### src/rtl/sif_pkg.sv
// Shared types for the butterfly pair issuer: FSM states, default
// component width, and the complex sample layout.
package sif_pkg;

    localparam int SIF_WIDTH = 16;

    typedef enum logic {
        FILL = 1'b0,
        PAIR = 1'b1
    } state_t;

    typedef struct packed {
        logic [SIF_WIDTH-1:0] re;
        logic [SIF_WIDTH-1:0] im;
    } cplx_t;

endpackage

### src/rtl/sif_bfly_pair_issue_if.sv
// Handshake bundle for the pair issuer: serial sample input plus the
// independent A/B operand channels. master = issuer side.
interface sif_bfly_pair_issue_if
    import sif_pkg::*;
#(
    parameter int WIDTH = SIF_WIDTH
);
    logic             in_vld;
    logic [WIDTH-1:0] in_real_dat;
    logic [WIDTH-1:0] in_img_dat;
    logic             in_rdy;

    logic             A_vld;
    logic [WIDTH-1:0] A_real_dat;
    logic [WIDTH-1:0] A_img_dat;
    logic             A_rdy;

    logic             B_vld;
    logic [WIDTH-1:0] B_real_dat;
    logic [WIDTH-1:0] B_img_dat;
    logic             B_rdy;

    modport master (
        input  in_vld, in_real_dat, in_img_dat,
        output in_rdy,
        output A_vld, A_real_dat, A_img_dat,
        input  A_rdy,
        output B_vld, B_real_dat, B_img_dat,
        input  B_rdy
    );

    modport slave (
        output in_vld, in_real_dat, in_img_dat,
        input  in_rdy,
        input  A_vld, A_real_dat, A_img_dat,
        output A_rdy,
        input  B_vld, B_real_dat, B_img_dat,
        output B_rdy
    );
endinterface

### src/rtl/sif_out_slot.sv
// Single-entry valid/ready holding register for one operand channel,
// carrying the data word and the end-of-frame flag.
module sif_out_slot
    import sif_pkg::*;
#(
    parameter int DW = 2 * SIF_WIDTH
) (
    input  logic          clk,
    input  logic          rst,
    input  logic          load,
    input  logic [DW-1:0] load_data,
    input  logic          load_last,
    input  logic          rdy,
    output logic          vld,
    output logic [DW-1:0] data,
    output logic          last,
    output logic          free
);
    logic          vld_reg;
    logic [DW-1:0] data_reg;
    logic          last_reg;

    // Free also when the held entry leaves this cycle, so load can overlap accept.
    assign free = ~vld_reg | rdy;

    always_ff @(posedge clk or posedge rst) begin
        if (rst) begin
            vld_reg  <= 1'b0;
            data_reg <= '0;
            last_reg <= 1'b0;
        end else if (load) begin
            vld_reg  <= 1'b1;
            data_reg <= load_data;
            last_reg <= load_last;
        end else if (vld_reg && rdy) begin
            vld_reg  <= 1'b0;
            last_reg <= 1'b0;
        end
    end

    assign vld  = vld_reg;
    assign data = data_reg;
    assign last = last_reg;
endmodule

### src/rtl/sif_bfly_pair_issue.sv
// Buffers the first half-frame, then issues (x[i], x[i+HALF]) pairs on A/B.
// Optional macro SIF_PAIR_LAST_EN adds the pair_last output.
module sif_bfly_pair_issue
    import sif_pkg::*;
#(
    parameter int WIDTH = SIF_WIDTH,
    parameter int HALF  = 8
) (
    input  logic                 clk,
    input  logic                 rst,
    sif_bfly_pair_issue_if.master bus,
`ifdef SIF_PAIR_LAST_EN
    output logic                 pair_last,
`endif
    output logic                 frame_done
);
    localparam int CNT_W = $clog2(HALF);
    localparam logic [CNT_W-1:0] IDX_LAST = CNT_W'(HALF - 1);

    state_t             state_reg, state_next;
    logic [CNT_W-1:0]   idx_reg, idx_next;
    logic [2*WIDTH-1:0] buf_mem [HALF];

    logic               in_rdy, in_accept, pair_load, at_last;
    logic [2*WIDTH-1:0] in_word;
    logic [1:0]         slot_vld, slot_rdy, slot_free, slot_last, last_acc;
    logic [2*WIDTH-1:0] slot_load_data [2];
    logic [2*WIDTH-1:0] slot_data [2];
    logic [1:0]         done_reg, done_next;
    logic               frame_done_reg, frame_done_next;

    assign in_word    = {bus.in_real_dat, bus.in_img_dat};
    assign in_rdy     = (state_reg == FILL) | (&slot_free);
    assign bus.in_rdy = in_rdy;
    assign in_accept  = bus.in_vld & in_rdy;
    assign at_last    = (idx_reg == IDX_LAST);
    assign pair_load  = in_accept & (state_reg == PAIR);

    // First-half storage; pair data is copied out on load, so refilling is safe.
    always_ff @(posedge clk) begin
        if (in_accept && state_reg == FILL) begin
            buf_mem[idx_reg] <= in_word;
        end
    end

    always_comb begin
        state_next = state_reg;
        idx_next   = idx_reg;
        if (in_accept) begin
            idx_next = idx_reg + CNT_W'(1);
            if (at_last) begin
                state_next = (state_reg == FILL) ? PAIR : FILL;
            end
        end
    end

    always_ff @(posedge clk or posedge rst) begin
        if (rst) begin
            state_reg <= FILL;
            idx_reg   <= '0;
        end else begin
            state_reg <= state_next;
            idx_reg   <= idx_next;
        end
    end

    assign slot_load_data[0] = buf_mem[idx_reg];
    assign slot_load_data[1] = in_word;
    assign slot_rdy          = {bus.B_rdy, bus.A_rdy};

    genvar gi;
    for (gi = 0; gi < 2; gi++) begin : g_slot
        sif_out_slot #(.DW(2 * WIDTH)) u_slot (
            .clk       (clk),
            .rst       (rst),
            .load      (pair_load),
            .load_data (slot_load_data[gi]),
            .load_last (at_last),
            .rdy       (slot_rdy[gi]),
            .vld       (slot_vld[gi]),
            .data      (slot_data[gi]),
            .last      (slot_last[gi]),
            .free      (slot_free[gi])
        );
        assign last_acc[gi] = slot_vld[gi] & slot_rdy[gi] & slot_last[gi];
    end

    assign bus.A_vld                      = slot_vld[0];
    assign {bus.A_real_dat, bus.A_img_dat} = slot_data[0];
    assign bus.B_vld                      = slot_vld[1];
    assign {bus.B_real_dat, bus.B_img_dat} = slot_data[1];

    // Sticky per-channel "last pair accepted"; both clear when frame_done fires.
    always_comb begin
        done_next       = done_reg | last_acc;
        frame_done_next = &done_next;
        if (frame_done_next) begin
            done_next = '0;
        end
    end

    always_ff @(posedge clk or posedge rst) begin
        if (rst) begin
            done_reg       <= '0;
            frame_done_reg <= 1'b0;
        end else begin
            done_reg       <= done_next;
            frame_done_reg <= frame_done_next;
        end
    end

    assign frame_done = frame_done_reg;
`ifdef SIF_PAIR_LAST_EN
    assign pair_last = |slot_last;
`endif
endmodule

### src/flat_wrapper.sv
// flat-port wrapper written by rule: the top's interface ports become plain ports
module sif_bfly_pair_issue_flat import sif_pkg::*;
#(
    parameter int WIDTH = SIF_WIDTH,
    parameter int HALF  = 8
)
  (clk, rst, frame_done, bus_in_vld, bus_in_real_dat, bus_in_img_dat, bus_in_rdy, bus_A_vld, bus_A_real_dat, bus_A_img_dat, bus_A_rdy, bus_B_vld, bus_B_real_dat, bus_B_img_dat, bus_B_rdy);
  sif_bfly_pair_issue_if #(.WIDTH(WIDTH)) bus_i ();
  input  logic clk;
  input  logic rst;
  output logic frame_done;
  input wire logic [$bits(bus_i.in_vld)-1:0] bus_in_vld;
  input wire logic [$bits(bus_i.in_real_dat)-1:0] bus_in_real_dat;
  input wire logic [$bits(bus_i.in_img_dat)-1:0] bus_in_img_dat;
  output wire logic [$bits(bus_i.in_rdy)-1:0] bus_in_rdy;
  output wire logic [$bits(bus_i.A_vld)-1:0] bus_A_vld;
  output wire logic [$bits(bus_i.A_real_dat)-1:0] bus_A_real_dat;
  output wire logic [$bits(bus_i.A_img_dat)-1:0] bus_A_img_dat;
  input wire logic [$bits(bus_i.A_rdy)-1:0] bus_A_rdy;
  output wire logic [$bits(bus_i.B_vld)-1:0] bus_B_vld;
  output wire logic [$bits(bus_i.B_real_dat)-1:0] bus_B_real_dat;
  output wire logic [$bits(bus_i.B_img_dat)-1:0] bus_B_img_dat;
  input wire logic [$bits(bus_i.B_rdy)-1:0] bus_B_rdy;
  assign bus_i.in_vld = bus_in_vld;
  assign bus_i.in_real_dat = bus_in_real_dat;
  assign bus_i.in_img_dat = bus_in_img_dat;
  assign bus_in_rdy = bus_i.in_rdy;
  assign bus_A_vld = bus_i.A_vld;
  assign bus_A_real_dat = bus_i.A_real_dat;
  assign bus_A_img_dat = bus_i.A_img_dat;
  assign bus_i.A_rdy = bus_A_rdy;
  assign bus_B_vld = bus_i.B_vld;
  assign bus_B_real_dat = bus_i.B_real_dat;
  assign bus_B_img_dat = bus_i.B_img_dat;
  assign bus_i.B_rdy = bus_B_rdy;
  sif_bfly_pair_issue #(.WIDTH(WIDTH), .HALF(HALF)) u_core (.clk(clk), .rst(rst), .bus(bus_i), .frame_done(frame_done));
endmodule
### config.mk
export PLATFORM = ihp-sg13g2
export DESIGN_NAME = sif_bfly_pair_issue_flat
export DESIGN_NICKNAME = d
export VERILOG_FILES = /design/src/rtl/sif_pkg.sv /design/src/rtl/sif_bfly_pair_issue_if.sv /design/src/rtl/sif_out_slot.sv /design/src/rtl/sif_bfly_pair_issue.sv /design/src/flat_wrapper.sv
export SDC_FILE = /design/constraint.sdc
export NUM_CORES = 1
export LEC_CHECK = 0
export ABC_AREA = 1
export ABC_CLOCK_PERIOD_IN_PS = 2740
export BUFFER_PORTS_ARGS = -buffer_cell sg13g2_buf_4
export CORE_UTILIZATION = 30
export CTS_CLUSTER_SIZE = 5
export DETAILED_ROUTE_END_ITERATION = 6
export GPL_TIMING_DRIVEN = 0
export SYNTH_ARGS = -nofsm -noshare
export SYNTH_HDL_FRONTEND = slang
export SYNTH_HIERARCHICAL = 1
export SYNTH_SLANG_ARGS = --single-unit
### constraint.sdc
create_clock -name clk -period 2.74 [get_ports clk]
set_clock_uncertainty 0.2 [all_clocks]
set_input_delay 0.274 -clock clk [delete_from_list [all_inputs] [get_ports clk]]
set_output_delay 0.274 -clock clk [all_outputs]
set_load 0.005 [all_outputs]
==> reports/results.txt <==
Seq. cell area -> 16,200 um^2
GR Overflow Total -> 0
CP top delay family -> buffers and inverters
Clock Tree Buf Depth -> 3
Max Freq -> 394 MHz
TAP cells -> 0
Clock power frac -> 0.309
Overall Global Routing Usage -> 0.0889
Sequential fraction of the synthesis area -> 0.566
Cell Pwr Density -> 606 nW/um^2
DP Area -> 32,900 um^2
Setup TNS -> 0 ns
Final setup vio count -> 0
Num Clock Sinks -> 331
Clock transition at path regs -> 0.02 ns
WL Metal4 -> 4570 um
Mapped Area -> 28,700 um^2
Final WS setup -> 0.205 ns
Worst vdd ir -> 10.7 mV
DR WL/cell -> 34.1 um
PortBufs -> 104
Final hold violation count -> 0
Commonest cells in the netlist -> 525 x nand2_1, 331 x dfrbpq_1, 283 x o21ai_1
Layout Nets -> 2,391
Arrival time worst endpoint -> 2.51 ns
Synth area leaders -> dfrbpq_1 57%, nand2_1 13%, o21ai_1 9.0%, buf_8 4.0%, nor2_1 3.7%
Synth top area share -> 0.566
H-tree levels -> 4
Largest register FFs -> 256
Switching Share -> 0.258
#FFs+latches synth -> 331
Metal3 wire len -> 37,800 um
Int Pwr -> 0.0170 W
Die Width -> 344 um
DPL Wire Length -> 63,400 um
Setup crit end kind -> flop
HP Class -> flop to flop
Maximum fanout along the worst path -> 8
Most frequent cell after synthesis -> nand2_1
Slew Limit Fails -> 0
Starting Density -> 0.303
Synthesized area per cell -> 16.3 um^2
Multi-input gate area -> 9540 um^2
Failing checks -> max-fanout violations
Outcome -> finished, violations left
Psw -> 0.00592 W
Mapped Cells -> 1,756
Max-cap violations -> 0
Iter 0 DRT Violations -> 803
YS warnings -> 6
Synth area leader -> dfrbpq_1
Vias in the first global route -> 13,600
Fillers -> 5,766
Root buffer cell -> buf_16
Share of cells above drive strength 1 -> 0.143
Drt total wl -> 80,700 um
Ys flop type -> dfrbpq_1
DR pass1 iterations -> 4
Period Utilization, post-route -> 0.925
CP Launch Type -> flop
Critical path buffer and inverter count -> 10
First-pass GRT wire length -> 115,000 um
Slew @ Worst Pin -> 0.444 ns
CP peak stage delay -> 0.30 ns
Initial antenna violation count -> 0
RSZ-0062 raised after global routing -> false
Num rows -> 81
Die Ht -> 344 um
Crit path max-delay cell type -> buf_1
TritonCTS Buffers -> 84
Fin area -> 37,900 um^2
Die Area -> 118,000 um^2
CTS tree -> done
Crit path kind -> flop to flop
Place WS -> 0.0713 ns
Core Region -> 94,500 um^2
Number of I/O pins -> 105
Metal2 wire length -> 38,300 um
Crit path cell chain -> buf_8 -> buf_1 -> nor2_2 -> buf_8 -> buf_2 -> inv_8 -> buf_1 -> nor2_2 -> buf_8 -> buf_1 -> buf_8 -> buf_1 -> nand2_1 -> o21ai_1
Largest net degree at the start of global routing -> 17
Vias/cell -> 5.75
Share of power burned in registers -> 0.448
Slew margin rel. -> 0.823
Clk Latency, worst-skew pair -> 0.32 ns
# diodes -> 0
Yosys cell types -> 24
Final ANT Viol Nets -> 0
DRC viols -> 0
Leakage -> 3830 nW
Max-fanout violation count -> 1
Synth-to-layout area growth -> 32.2%
Vias -> 13,600
Combinational Power Share -> 0.243
Worst Path Required -> 2.72 ns
Global placement routability congestion -> 0.477
Final Critical Period -> 2.54 ns
==> path summary, 6_finish.rpt <==
| kind | from | end | slack [ns] | cells past startpoint |
|---|---|---|---|---|
| hold reg to reg | u_core/buf_mem[4][9] | u_core/buf_mem[4][9] | 0.08 | 2 |
| setup reg to reg | u_core/idx_reg[0] | u_core/buf_mem[6][1] | 0.20 | 14 |
| max in group asynchronous | rst | u_core/g_slot[1].u_slot/data[12] | 1.23 | 5 |
| hold / removal | u_core/buf_mem[4][9] | u_core/buf_mem[4][9] | 0.08 | 2 |
| min in group asynchronous | rst | u_core/g_slot[1].u_slot/data[25] | 0.19 | 2 |
| setup / recovery | u_core/idx_reg[0] | u_core/buf_mem[6][1] | 0.20 | 14 |
==> per-stage QoR <==
step | hold WS (ns) | std cells | total power [W] | util
final | 0.0841 | 2367 | 0.0230 | 0.401
after global routing | 0.0954 | 2367 | 0.0239 | 0.401
after CTS | 0.0848 | 2367 | 0.0230 | 0.401
after detailed placement | 0.0782 | 2233 | 0.0158 | 0.348
after global placement | 0.0753 | 2115 | 0.0153 | 0.339
after floorplan | 0.0645 | 2011 | 0.0133 | -
==> area by class of cell <==
| type | count | area share |
|---|---|---|
| Timing Repair Buffer | 257 | 0.0777 |
| Clock inverter | 1 | 0.000144 |
| Buffer | 112 | 0.0557 |
| Sequential cell | 331 | 0.428 |
| Multi-Input combinational cell | 1175 | 0.252 |
| Inverter | 137 | 0.0208 |
| Tie cell | 256 | 0.0490 |
| Clock buffer | 98 | 0.117 |
==> layout by cell type (no fill, tap or decap), drive strengths merged <==
master,n
dlygate4sd3,35
a21oi,72
o21ai,283
tiehi,256
nor3,34
buf,432
nand3,42
dfrbpq,331
xnor2,1
nor2,156
nor2b,28
nand2b,29
inv,138
nand2,530
==> power groups by stage <==
stage | Sequential, W | Clock (W) | Combinational [W]
after floorplan | 0.0101 | 0 | 0.00319
after global placement | 0.0103 | 0 | 0.00504
after detailed placement | 0.0103 | 0 | 0.00548
after CTS | 0.0103 | 0.00711 | 0.00556
after global routing | 0.0104 | 0.00734 | 0.00615
final | 0.0103 | 0.00709 | 0.00558
==> what timing repair did <==
item	CTS	global route
hold buffers	35	0
gates resized for setup	0	4
setup buffers	0	0
hold endpoints to repair	61	0
endpoints found under the setup margin	0	25
==> logic make-up (layout without fill, tap and decap cells) <==
family,count (synthesis),after routing,share of synthesized area
flops,331,331,0.566
other cells,1,256,0.000253
compound gates,355,355,0.115
simple gates,819,819,0.218
xor+xnor,1,1,0.000506
buf+inv,249,605,0.101
==> worst min-delay path, cell delays in order (launching register included) <==
cell and delay (ns):
dfrbpq_1 0.17, nand2_1 0.04, o21ai_1 0.04
==> metal layers <==
layer   GRT usage  part of all wire  vias up
Metal5          0            0.0011        -
Metal4    0.00449             0.057       14
Metal3      0.152              0.47      458
Metal2      0.204              0.47     6327
Metal1          -                 -     6806
No activity file was read; power rests on OpenSTA's default activity.
